<file path="src/rtl/dram_write_sink.sv">
// Write sink feeding a DRAM port: an address FIFO and a write-data FIFO are paired
// (one address + two 128-bit beats) and issued as a single 256-bit burst per handshake.
//
// state | meaning
// IDLE  | waiting for one address and at least two data beats
// LOAD  | pop one address and two beats into the output registers
// ISSUE | present the burst on the memory port until mem_ready
module dram_write_sink #(
  parameter int AF_DEPTH  = 4,
  parameter int WDF_DEPTH = 8
) (
  input  logic         clk,
  input  logic         rst_n,
  input  logic [30:0]  af_addr_din,
  input  logic [2:0]   af_cmd_din,
  input  logic         af_wr_en,
  output logic         af_full,
  input  logic [127:0] wdf_din,
  input  logic [15:0]  wdf_mask_din,
  input  logic         wdf_wr_en,
  output logic         wdf_full,
  output logic         mem_valid,
  input  logic         mem_ready,
  output logic [30:0]  mem_addr,
  output logic [255:0] mem_data,
  output logic [31:0]  mem_mask,
  output logic         err_overflow,
  output logic         err_cmd
);

  localparam int AP_W = $clog2(AF_DEPTH);
  localparam int AC_W = AP_W + 1;
  localparam int WP_W = $clog2(WDF_DEPTH);
  localparam int WC_W = WP_W + 1;
  localparam logic [AC_W-1:0] AF_FULL_CNT  = AC_W'(AF_DEPTH);
  localparam logic [WC_W-1:0] WDF_FULL_CNT = WC_W'(WDF_DEPTH);

  typedef enum logic [1:0] {
    S_IDLE  = 2'd0,
    S_LOAD  = 2'd1,
    S_ISSUE = 2'd2
  } state_t;

  state_t r_state;
  state_t w_state_nxt;

  logic [30:0]  r_af_mem  [AF_DEPTH];
  logic [143:0] r_wdf_mem [WDF_DEPTH];

  logic [AP_W-1:0] r_af_wr_ptr;
  logic [AP_W-1:0] r_af_rd_ptr;
  logic [AC_W-1:0] r_af_cnt;
  logic [WP_W-1:0] r_wdf_wr_ptr;
  logic [WP_W-1:0] r_wdf_rd_ptr;
  logic [WC_W-1:0] r_wdf_cnt;

  logic [30:0]  r_mem_addr;
  logic [255:0] r_mem_data;
  logic [31:0]  r_mem_mask;
  logic         r_err_overflow;
  logic         r_err_cmd;

  logic            w_af_push;
  logic            w_wdf_push;
  logic            w_pop;
  logic            w_burst_avail;
  logic [WP_W-1:0] w_wdf_rd_ptr1;
  logic [143:0]    w_beat0;
  logic [143:0]    w_beat1;

  assign af_full  = (r_af_cnt == AF_FULL_CNT);
  assign wdf_full = (r_wdf_cnt == WDF_FULL_CNT);

  // Illegal commands never enter the FIFO, so they can't consume a slot.
  assign w_af_push  = af_wr_en && !af_full && (af_cmd_din == 3'b000);
  assign w_wdf_push = wdf_wr_en && !wdf_full;
  assign w_pop      = (r_state == S_LOAD);

  assign w_burst_avail = (r_af_cnt != '0) && (r_wdf_cnt >= WC_W'(2));

  assign w_wdf_rd_ptr1 = r_wdf_rd_ptr + WP_W'(1);
  assign w_beat0       = r_wdf_mem[r_wdf_rd_ptr];
  assign w_beat1       = r_wdf_mem[w_wdf_rd_ptr1];

  always_comb begin
    w_state_nxt = r_state;
    unique case (r_state)
      S_IDLE:  if (w_burst_avail) w_state_nxt = S_LOAD;
      S_LOAD:  w_state_nxt = S_ISSUE;
      S_ISSUE: if (mem_ready) w_state_nxt = w_burst_avail ? S_LOAD : S_IDLE;
      default: w_state_nxt = S_IDLE;
    endcase
  end

  always_ff @(posedge clk or negedge rst_n) begin
    if (!rst_n) r_state <= S_IDLE;
    else        r_state <= w_state_nxt;
  end

  // Storage arrays carry no reset; validity is tracked by the counts.
  always_ff @(posedge clk) begin
    if (w_af_push)  r_af_mem[r_af_wr_ptr]   <= af_addr_din;
    if (w_wdf_push) r_wdf_mem[r_wdf_wr_ptr] <= {wdf_mask_din, wdf_din};
  end

  always_ff @(posedge clk or negedge rst_n) begin
    if (!rst_n) begin
      r_af_wr_ptr <= '0;
      r_af_rd_ptr <= '0;
      r_af_cnt    <= '0;
    end else begin
      if (w_af_push) r_af_wr_ptr <= r_af_wr_ptr + AP_W'(1);
      if (w_pop)     r_af_rd_ptr <= r_af_rd_ptr + AP_W'(1);
      unique case ({w_af_push, w_pop})
        2'b10:   r_af_cnt <= r_af_cnt + AC_W'(1);
        2'b01:   r_af_cnt <= r_af_cnt - AC_W'(1);
        default: r_af_cnt <= r_af_cnt;
      endcase
    end
  end

  always_ff @(posedge clk or negedge rst_n) begin
    if (!rst_n) begin
      r_wdf_wr_ptr <= '0;
      r_wdf_rd_ptr <= '0;
      r_wdf_cnt    <= '0;
    end else begin
      if (w_wdf_push) r_wdf_wr_ptr <= r_wdf_wr_ptr + WP_W'(1);
      if (w_pop)      r_wdf_rd_ptr <= r_wdf_rd_ptr + WP_W'(2);
      unique case ({w_wdf_push, w_pop})
        2'b10:   r_wdf_cnt <= r_wdf_cnt + WC_W'(1);
        2'b01:   r_wdf_cnt <= r_wdf_cnt - WC_W'(2);
        2'b11:   r_wdf_cnt <= r_wdf_cnt - WC_W'(1);
        default: r_wdf_cnt <= r_wdf_cnt;
      endcase
    end
  end

  always_ff @(posedge clk or negedge rst_n) begin
    if (!rst_n) begin
      r_mem_addr <= '0;
      r_mem_data <= '0;
      r_mem_mask <= '0;
    end else if (w_pop) begin
      r_mem_addr <= r_af_mem[r_af_rd_ptr];
      r_mem_data <= {w_beat1[127:0], w_beat0[127:0]};
      r_mem_mask <= {w_beat1[143:128], w_beat0[143:128]};
    end
  end

  always_ff @(posedge clk or negedge rst_n) begin
    if (!rst_n) begin
      r_err_overflow <= 1'b0;
      r_err_cmd      <= 1'b0;
    end else begin
      if ((af_wr_en && af_full) || (wdf_wr_en && wdf_full)) r_err_overflow <= 1'b1;
      if (af_wr_en && (af_cmd_din != 3'b000))               r_err_cmd      <= 1'b1;
    end
  end

  assign mem_valid    = (r_state == S_ISSUE);
  assign mem_addr     = r_mem_addr;
  assign mem_data     = r_mem_data;
  assign mem_mask     = r_mem_mask;
  assign err_overflow = r_err_overflow;
  assign err_cmd      = r_err_cmd;

endmodule
</file>
<file path="config.mk">
export PLATFORM = ihp-sg13g2
export DESIGN_NAME = dram_write_sink
export DESIGN_NICKNAME = d
export VERILOG_FILES = /design/src/rtl/dram_write_sink.sv
export SDC_FILE = /design/constraint.sdc
export NUM_CORES = 1
export LEC_CHECK = 0
export BUFFER_PORTS_ARGS = -buffer_cell sg13g2_buf_2
export CORE_MARGIN = 20
export CORE_UTILIZATION = 48
export CTS_CLUSTER_SIZE = 7
export DETAILED_ROUTE_END_ITERATION = 8
export PLACE_DENSITY = 0.72
export SLEW_MARGIN = 20
export SYNTH_ARGS = -nofsm -noshare
export SYNTH_HDL_FRONTEND = slang
export SYNTH_SLANG_ARGS = --single-unit
</file>
<file path="constraint.sdc">
create_clock -name clk -period 3.7 [get_ports clk]
set_input_delay 0.185 -clock clk [delete_from_list [all_inputs] [get_ports clk]]
set_output_delay 0.185 -clock clk [all_outputs]
set_load 0.005 [all_outputs]
</file>
==> results of run 1 <==
[critical path, cell delays in order]
cell	delay, ps
dlygate4sd3_1	360
buf_2	80
nor3_2	180
nand2_2	150
dlygate4sd3_1	430
nor2_2	130
nand3_1	340
buf_1	250
buf_1	250
mux2_1	190
[cell usage after synthesis (3+ instances only)]
| cell type | number |
|---|---|
| o21ai_1 | 4 |
| mux4_1 | 319 |
| nand4_1 | 4 |
| nor3_1 | 3 |
| buf_1 | 214 |
| or2_1 | 3 |
| mux2_1 | 1596 |
| nor4_1 | 3 |
| xnor2_1 | 13 |
| dfrbpq_1 | 1615 |
| nor2b_1 | 7 |
| buf_2 | 66 |
| nand2b_1 | 5 |
| inv_1 | 3 |
| nor2_1 | 5 |
| buf_16 | 6 |
| nand2_1 | 9 |
| buf_8 | 107 |
| buf_4 | 32 |
| nand3_1 | 3 |
| and2_1 | 7 |
| nor2_2 | 3 |
| a22oi_1 | 4 |
[cell type report]
type	count	area [um2]
inverters	3	16.3
diodes	1	5.44
flip-flops and latches	1615	79100
tie cells	1276	9260
fillers	11600	105000
clock buffers	337	15300
clock inverters	1	7.26
repair buffers	1141	11000
multi-input cells	1996	41900
[kinds of logic (layout without fill, tap and decap cells)]
logic type	count (synthesis)	after routing	share of synthesized area, %
XOR/XNOR	14	14	0.161
other	1	1277	0.00574
buffers and inverters	428	1482	4.29
flip-flops	1615	1615	62.5
AO/OA/AOI/OAI	11	11	0.0917
multiplexers	1915	1915	32.5
AND/OR/NAND/NOR	56	56	0.409
[stage by stage]
| step | hold WS, ps | std cells |
|---|---|---|
| 6_report | 214 | 6370 |
| 5_1_grt | 80.9 | 6369 |
| 4_1_cts | 11.3 | 6369 |
| 3_5_place_dp | 281 | 5850 |
| 3_3_place_gp | 274 | 5850 |
| 2_1_floorplan | 266 | 5315 |
[worst paths after layout]
kind,start,endpoint,slack [ps],depth (start not counted)
max reg2reg,r_wdf_cnt[1]$_DFFE_PN0P_,r_wdf_mem[7][133]$_DFFE_PP_,1590,7
max in group asynchronous,rst_n,mem_data[99]$_DFFE_PN0P_,2390,6
min,af_cmd_din[0],r_af_cnt[2]$_DFFE_PN0P_,210,6
min in group asynchronous,rst_n,mem_data[201]$_DFFE_PN0P_,310,2
max,af_cmd_din[2],r_af_mem[3][8]$_DFFE_PP_,1480,10
min reg2reg,r_state[0]$_DFFE_PN0P_,r_state[0]$_DFFE_PN0P_,290,1
[routing by layer]
metal / track usage [%] / routed length [um]
Metal3: 15.5 / 102000
Metal2: 22.5 / 123000
Metal5: 0 / 34
Metal4: 0.0215 / 1560
[state kept, by name, summed over array words and instances (netlist names)]
| name | cells |
|---|---|
| r_wdf_mem | 1152 |
| mem_data | 256 |
| r_af_mem | 124 |
| mem_mask | 32 |
| mem_addr | 31 |
| r_wdf_cnt | 4 |
| r_af_cnt | 3 |
| r_wdf_wr_ptr | 3 |
| r_af_rd_ptr | 2 |
| r_af_wr_ptr | 2 |
| r_state | 2 |
| r_wdf_rd_ptr | 2 |
| err_cmd | 1 |
| err_overflow | 1 |
[power by group through the flow]
stage / sequential [W] / combinational (W) / clock [W]
3_3_place_gp: 0.0387 / 0.0175 / 0
2_1_floorplan: 0.0376 / 0.0136 / 0
4_1_cts: 0.0388 / 0.0180 / 0.0191
5_1_grt: 0.0394 / 0.0191 / 0.0198
3_5_place_dp: 0.0389 / 0.0177 / 0
6_report: 0.0387 / 0.0178 / 0.0190
==> impl_metrics.toml, run 1 <==
[status]
status = "complete, but fails checks"
violations = "fanout limit"

[grt]
first_global_vias = 42100
grt_start_max_net_pins = 17
grt_overflow_total = 0
antenna_found_initial = 1
grt_pass1_wl_um = 336000
gr-usage-all-layers_pct = 9.37

[clock_network]
insertion_delay_ps = 440
cts_tree = "built"
htree_levels = 6
cts.sinks = 1615
cts_made_buffers = 312
cts_hold_buf = 181
clock-root-buffer = "buf_16"
cts_max_path_buffers = 4
cts_setup_buffers = 0
path_clk_slew_ps = 20
cts_resized = 0

[floorplanning]
core_um2 = 262000
die_x_um = 553
nWellTaps = 0
num_rows = 135
ios = 507
start_util_pct = 48.3
dieArea_um2 = 306000
dieHeight_um = 553

[final_layout]
syn_to_final_growth_pct = 23.8
post-route-util_pct = 59.8
fin_area_um2 = 157000
drive_gt1_share_pct = 14.1
layout.nets = 6528
layout_commonest_cell = "dfrbpq_1"
final_cell_mix = "dfrbpq_1 (1,615), mux2_1 (1,596), tiehi (1,276)"

[min_path]
min_path_type = "in -> reg"

[logic_synthesis]
synthTopCellsByArea = "dfrbpq_1 (63%), mux2_1 (23%), mux4_1 (9.6%), buf_8 (2.0%), buf_1 (1.2%)"
syn_area_um2 = 127000
yosysUniqueCellTypes = 32
yosysTopAreaCell = "dfrbpq_1"
yosysSeqAreaShare_pct = 62.5
synth_top_flop_cell = "dfrbpq_1"
ys_warn_count = 1
avgSynthCellArea_um2 = 31.3
synth_top_area_share_pct = 62.5
yosys_register_bits = 1615
synthCells = 4040

[timing]
finClkSkew_ps = 12.1
max_clock_freq_mhz = 450
setup_violations = 0
timing.final.crit_period_ps = 2220
setup_tns_ps = 0
worst_pin_slew_ps = 721
timing.slew.headroom_pct = 71.2
hold_viol_final = 0
fin_crit_sh_pct = 60.0
drv_fanout = 1
rsz0062_at_grt = "no"
fin_ws_ps = 1480
slew_viol_final = 0

[pwr]
power_w = 0.0755
switching_share_pct = 20.4
p_sw_w = 0.0154
combPwrFrac_pct = 23.5
pwr-share-clk_pct = 25.2
p_leak_nw = 8010
power_density_nw_per_um2 = 482
vdd_drop_max_mv = 5.58
p_int_w = 0.0601
seq_power_share_pct = 51.3

[placed_design]
io_buffers = 506
place_congestion = 0.510
dpl-instance-area_um2 = 138000
dpl.hpwl_um = 169000
pre_cts_ws_ps = 1310

[routing]
drc = 0
ant_nets = 0
drtIter0Drc = 1214
wl_per_cell_um = 35.7
num_vias = 37200
dr.pass1.iters = 4
avgViaCountPerCell = 5.83
drt-total-wl_um = 227000

[run]
maxCapViolations = 0

[critical_path]
crit_arrival_ps = 2540
start_kind = "input pin"
cp_data_required_time_ps = 4020
crit_fanout = 8
cp-end-kind = "flop"
crit_type = "in -> reg"
(Power assumes the default switching activity.)
==> run 2, diff against run 1 <==
==> constraint.sdc (replaced) <==
create_clock -name clk -period 2.21 [get_ports clk]
set_input_delay 0.1105 -clock clk [delete_from_list [all_inputs] [get_ports clk]]
set_output_delay 0.1105 -clock clk [all_outputs]
set_load 0.005 [all_outputs]
==> impl_metrics.toml, run 2 (synthesis results as in run 1) <==
[status]
status = "complete, but fails checks"
violations = "fanout limit"

[routing]
drtIter0Drc = 1220
avgViaCountPerCell = 5.85
ant_nets = 0
drc = 0
num_vias = 37600
dr.pass1.iters = 5
wl_per_cell_um = 36.0
drt-total-wl_um = 231000

[timing]
slew_viol_final = 0
timing.final.crit_period_ps = 2080
fin_ws_ps = 131
drv_fanout = 2
max_clock_freq_mhz = 481
timing.hold.ws_ps = 160
hold_viol_final = 0
worst_pin_slew_ps = 567
rsz0062_at_grt = "no"
timing.slew.headroom_pct = 77.4
setup_violations = 0
fin_crit_sh_pct = 94.1
setup_tns_ps = 0
finClkSkew_ps = 11.5

[clock_network]
insertion_delay_ps = 440
path_clk_slew_ps = 20
cts_max_path_buffers = 4
cts_tree = "built"
cts.sinks = 1615
clock-root-buffer = "buf_16"
cts_made_buffers = 312
htree_levels = 6
cts_resized = 0

[grt]
busiest_layer = "Metal2"
metal4_usage_pct = 0.0256
antenna_found_initial = 1
use_metal3_pct = 16.0
grt_start_max_net_pins = 17
gr-usage-all-layers_pct = 9.57
grt_pass1_wl_um = 343000
metal2_usage_pct = 22.8
grt_overflow_total = 0
first_global_vias = 43100

[critical_path]
r2r_cells = 7
r2r_start = "r_wdf_cnt[1]$_DFFE_PN0P_"
crit_arrival_ps = 2390
crit_type = "in -> reg"
rr_endpoint = "r_wdf_mem[7][45]$_DFFE_PP_"
cp_data_required_time_ps = 2520
r2r_setup_slack_ps = 440
start_kind = "input pin"
critical-path-max-stage-delay_ps = 500
slowest_stage = "nand3_1"
path_cells = "dlygate4sd3_1, buf_2, nor3_2, nand2_2, dlygate4sd3_1, nor2_2, nand3_1, buf_2, mux2_1"
crit_fanout = 8
cp-end-kind = "flop"

[min_path]
worstHoldPathCells = 6
hold_end = "r_af_cnt[1]$_DFFE_PN0P_"
min_path_type = "in -> reg"
hold_start = "af_cmd_din[0]"

[run]
maxCapViolations = 0

[placed_design]
dpl.hpwl_um = 172000
pre_cts_ws_ps = 369
place_congestion = 0.508
io_buffers = 506
dpl-instance-area_um2 = 140000

[pwr]
pwr-share-clk_pct = 25.1
p_leak_nw = 7960
vdd_drop_max_mv = 11.8
power_density_nw_per_um2 = 805
combPwrFrac_pct = 24.0
p_int_w = 0.101
seq_power_share_pct = 50.9
switching_share_pct = 20.5
p_sw_w = 0.0260

[floorplanning]
die_x_um = 553
core_um2 = 262000
num_rows = 135
nWellTaps = 0
start_util_pct = 48.3
ios = 507
dieHeight_um = 553
dieArea_um2 = 306000

[final_layout]
drive_gt1_share_pct = 15.9
fill_cells = 11600
syn_to_final_growth_pct = 24.9
top_register = "r_wdf_mem"
layout_commonest_cell = "dfrbpq_1"
largest_reg_flops = 1152
layout.nets = 6581
fin_area_um2 = 158000
final_cell_mix = "dfrbpq_1 (1,615), mux2_1 (1,596), tiehi (1,276)"
==> run 2: repair_timing <==
action,4_1_cts,5_1_grt
setup buffers,0,0
hold endpoints to repair,1292,0
hold buffers,183,0
==> run 2: layout make-up <==
type,count,area [um2],area share [%]
Antenna cell,7,38.1,0.0241
Clock buffer,337,15300,9.68
Clock inverter,1,7.26,0.00459
Inverter,3,16.3,0.0103
Multi-Input combinational cell,1996,41900,26.6
Sequential cell,1615,79100,50.1
Tie cell,1276,9260,5.86
Timing Repair Buffer,1194,12300,7.77
==> run 2: power by group through the flow <==
| stage | registers, W | logic, W | clock network (W) |
|---|---|---|---|
| 2_1_floorplan | 0.0630 | 0.0228 | 0 |
| 3_3_place_gp | 0.0647 | 0.0301 | 0 |
| 3_5_place_dp | 0.0650 | 0.0304 | 0 |
| 4_1_cts | 0.0648 | 0.0309 | 0.0320 |
| 5_1_grt | 0.0658 | 0.0329 | 0.0331 |
| 6_report | 0.0647 | 0.0305 | 0.0319 |
==> run 2: through the flow <==
| step | cells | utilization [%] | power, W |
|---|---|---|---|
| final | 6429 | 60.3 | 0.127 |
| after global routing | 6422 | 60.3 | 0.132 |
| after CTS | 6422 | 60.3 | 0.128 |
| after detailed placement | 5901 | 53.3 | 0.0955 |
| after global placement | 5900 | 53.3 | 0.0947 |
| after floorplan | 5315 | - | 0.0857 |
==> run 2: per-layer routing <==
layer,vias to the layer above,wire length [um],share of wire [%]
Metal5,-,0,0
Metal4,0,1140,0.49
Metal3,145,106000,46
Metal2,17500,124000,54
Metal1,19900,-,-
==> run 2: worst max path at each step <==
stage                        startpoint                     endpoint  slack (ps)
2_1_floorplan  r_wdf_cnt[3]$_DFFE_PN0P_  r_wdf_mem[4][100]$_DFFE_PP_        1000
3_3_place_gp   r_wdf_cnt[1]$_DFFE_PN0P_  r_wdf_mem[7][138]$_DFFE_PP_         380
3_5_place_dp   r_wdf_cnt[1]$_DFFE_PN0P_   r_wdf_mem[7][23]$_DFFE_PP_         370
4_1_cts                   af_cmd_din[1]     r_af_mem[3][7]$_DFFE_PP_         330
5_1_grt                   af_cmd_din[1]     r_af_mem[3][7]$_DFFE_PP_         170
6_report                  af_cmd_din[1]     r_af_mem[3][3]$_DFFE_PP_         130
==> run 2: worst max-delay path: cells and delay by family <==
kind	cells	cell delay (ps)
and+or+nand+nor	4	930
muxes	1	170
buffers and inverters	4	1170
==> run 3, diff against run 2 <==
--- a/config.mk
+++ b/config.mk
@@ -5,6 +5,7 @@
 export SDC_FILE = /design/constraint.sdc
 export NUM_CORES = 1
 export LEC_CHECK = 0
+export ABC_AREA = 1
 export BUFFER_PORTS_ARGS = -buffer_cell sg13g2_buf_2
 export CORE_MARGIN = 20
 export CORE_UTILIZATION = 48
==> impl_metrics.toml, run 3 <==
[status]
status = "complete, but fails checks"
violations = "fanout limit"

[floorplanning]
start_util_pct = 48.3
core_um2 = 273000
die_x_um = 564
dieHeight_um = 564
dieArea_um2 = 319000
num_rows = 138
ios = 507
nWellTaps = 0

[clock_network]
htree_levels = 6
cts_setup_buffers = 0
cts_tree = "built"
cts_made_buffers = 312
insertion_delay_ps = 440
path_clk_slew_ps = 20
cts_max_path_buffers = 4
clock-root-buffer = "buf_16"
cts.sinks = 1615

[routing]
drtIter0Drc = 3090
ant_nets = 0
drc = 0
drt-total-wl_um = 275000
wl_per_cell_um = 27.7
dr.pass1.iters = 5
avgViaCountPerCell = 5.74
num_vias = 57100

[logic_synthesis]
avgSynthCellArea_um2 = 18.2
yosysTopAreaCell = "dfrbpq_1"
synth_most_common_cell = "o21ai_1"
ys_warn_count = 1
synthTopCellsByArea = "dfrbpq_1 (60%), o21ai_1 (15%), nand2_1 (7.1%), mux2_1 (4.4%), buf_8 (2.8%)"
synth_top_area_share_pct = 59.9
synthTopCellsByCount = "o21ai_1 (2,240), dfrbpq_1 (1,615), nand2_1 (1,300)"
yosysSeqAreaShare_pct = 59.9
synthCells = 7255
synth_top_flop_cell = "dfrbpq_1"
syn_area_um2 = 132000
yosysUniqueCellTypes = 27
yosys_register_bits = 1615

[placed_design]
placed_cells = 9436
dpl.hpwl_um = 205000
dpl-instance-area_um2 = 145000
io_buffers = 506
pre_cts_ws_ps = 181
place_congestion = 0.532

[final_layout]
layout.nets = 10100
layout_commonest_cell = "o21ai_1"
regArea_um2 = 79100
top_register = "r_wdf_mem"
fin_area_um2 = 163000
syn_to_final_growth_pct = 23.6
drive_gt1_share_pct = 9.76
fill_cells = 13700
final_cell_mix = "o21ai_1 (2,240), dfrbpq_1 (1,615), nand2_1 (1,300)"
multi_input_area_um2 = 41400
largest_reg_flops = 1152
instances_no_fill = 9955
antennaDiodeCount = 0

[timing]
slew_viol_final = 0
setup_violations = 0
rsz0062_at_grt = "no"
worst_pin_slew_ps = 435
drv_fanout = 1
timing.slew.headroom_pct = 82.7
finClkSkew_ps = 16.1
timing.hold.ws_ps = 282
fin_ws_ps = 184
hold_viol_final = 0
max_clock_freq_mhz = 494
setup_tns_ps = 0
fin_crit_sh_pct = 91.7
timing.final.crit_period_ps = 2030

[critical_path]
cp_data_required_time_ps = 2510
critical-path-max-stage-delay_ps = 430
crit_fanout = 8
crit_type = "in -> reg"
start_kind = "input pin"
r2r_setup_slack_ps = 280
path_cells = "dlygate4sd3_1, buf_2, nor3_1, dlygate4sd3_1, nand3b_1, inv_2, nand3_1, buf_2, buf_1, o21ai_1"
crit_arrival_ps = 2330
cp-end-kind = "flop"
slowest_stage = "dlygate4sd3_1"

[grt]
busiest_layer = "Metal2"
grt_overflow_total = 0
antenna_found_initial = 0
grt_pass1_wl_um = 417000
grt_start_max_net_pins = 17
metal4_usage_pct = 0.0592
metal2_usage_pct = 26.4
first_global_vias = 58200
gr-usage-all-layers_pct = 10.8
use_metal3_pct = 17.5

[run]
maxCapViolations = 0

[min_path]
min_path_type = "reg -> reg"

[pwr]
vdd_drop_max_mv = 23.5
power_density_nw_per_um2 = 759
p_leak_nw = 8090
run 3: cells by family (layout without fill, tap and decap cells):
logic type                Yosys count  after routing  synth area share, %
xor gates and xnor gates           15             15                0.165
other                               1           1276              0.00550
DFF                              1615           1615                 59.9
buffers and inverters            1087           2512                 8.74
muxes                             320            320                 4.40
and+or+nand+nor                  1655           1655                 9.16
AOI/OAI and AO/OA                2562           2562                 17.6
run 3: routing by layer:
layer   share of wire, %  wire length [um]
Metal2                53            147000
Metal3                44            122000
Metal4               2.5              6890
Metal5             0.019                51
run 3: critical path, delay by kind of cell:
kind | cells | cell delay (ps)
buffers and inverters | 6 | 1350
AOI/OAI and AO/OA | 1 | 100
and+or+nand+nor | 3 | 750
run 3: worst paths after layout:
| kind | to | cells past startpoint | from |
|---|---|---|---|
| min in group asynchronous | mem_mask[21]$_DFFE_PN0P_ | 2 | rst_n |
| setup / recovery | r_af_mem[0][2]$_DFFE_PP_ | 10 | af_cmd_din[1] |
| max in group asynchronous | mem_data[242]$_DFFE_PN0P_ | 4 | rst_n |
| hold / removal | r_wdf_rd_ptr[2]$_DFFE_PN0P_ | 1 | r_wdf_rd_ptr[2]$_DFFE_PN0P_ |
| hold reg to reg | r_wdf_rd_ptr[2]$_DFFE_PN0P_ | 1 | r_wdf_rd_ptr[2]$_DFFE_PN0P_ |
| setup reg to reg | r_wdf_mem[3][98]$_DFFE_PP_ | 11 | r_wdf_cnt[1]$_DFFE_PN0P_ |
run 3: layout make-up:
| type | count | share of cell area [%] |
|---|---|---|
| flip-flops and latches | 1615 | 48.5 |
| multi-input cells | 4552 | 25.4 |
| clock buffers | 337 | 9.37 |
| repair buffers | 1657 | 9.36 |
| tie cells | 1276 | 5.68 |
| inverters | 517 | 1.74 |
| clock inverters | 1 | 0.00445 |
run 3: report_power, final:
group          total (W)  internal [W]  switching, W
Sequential        0.0625        0.0578       0.00469
Combinational     0.0293        0.0119        0.0174
Clock             0.0320        0.0222       0.00982
run 3: stage by stage:
step                      util [%]  power [W]
after floorplan                  -     0.0812
after global placement        53.0     0.0903
after detailed placement      53.0     0.0914
after CTS                     59.7      0.124
after global routing          59.7      0.130
final                         59.7      0.124
run 3: repair_timing:
item	CTS	global route
setup endpoints to repair	0	0
hold buffers	181	0
hold endpoints to repair	1269	0
gates resized for setup	0	0
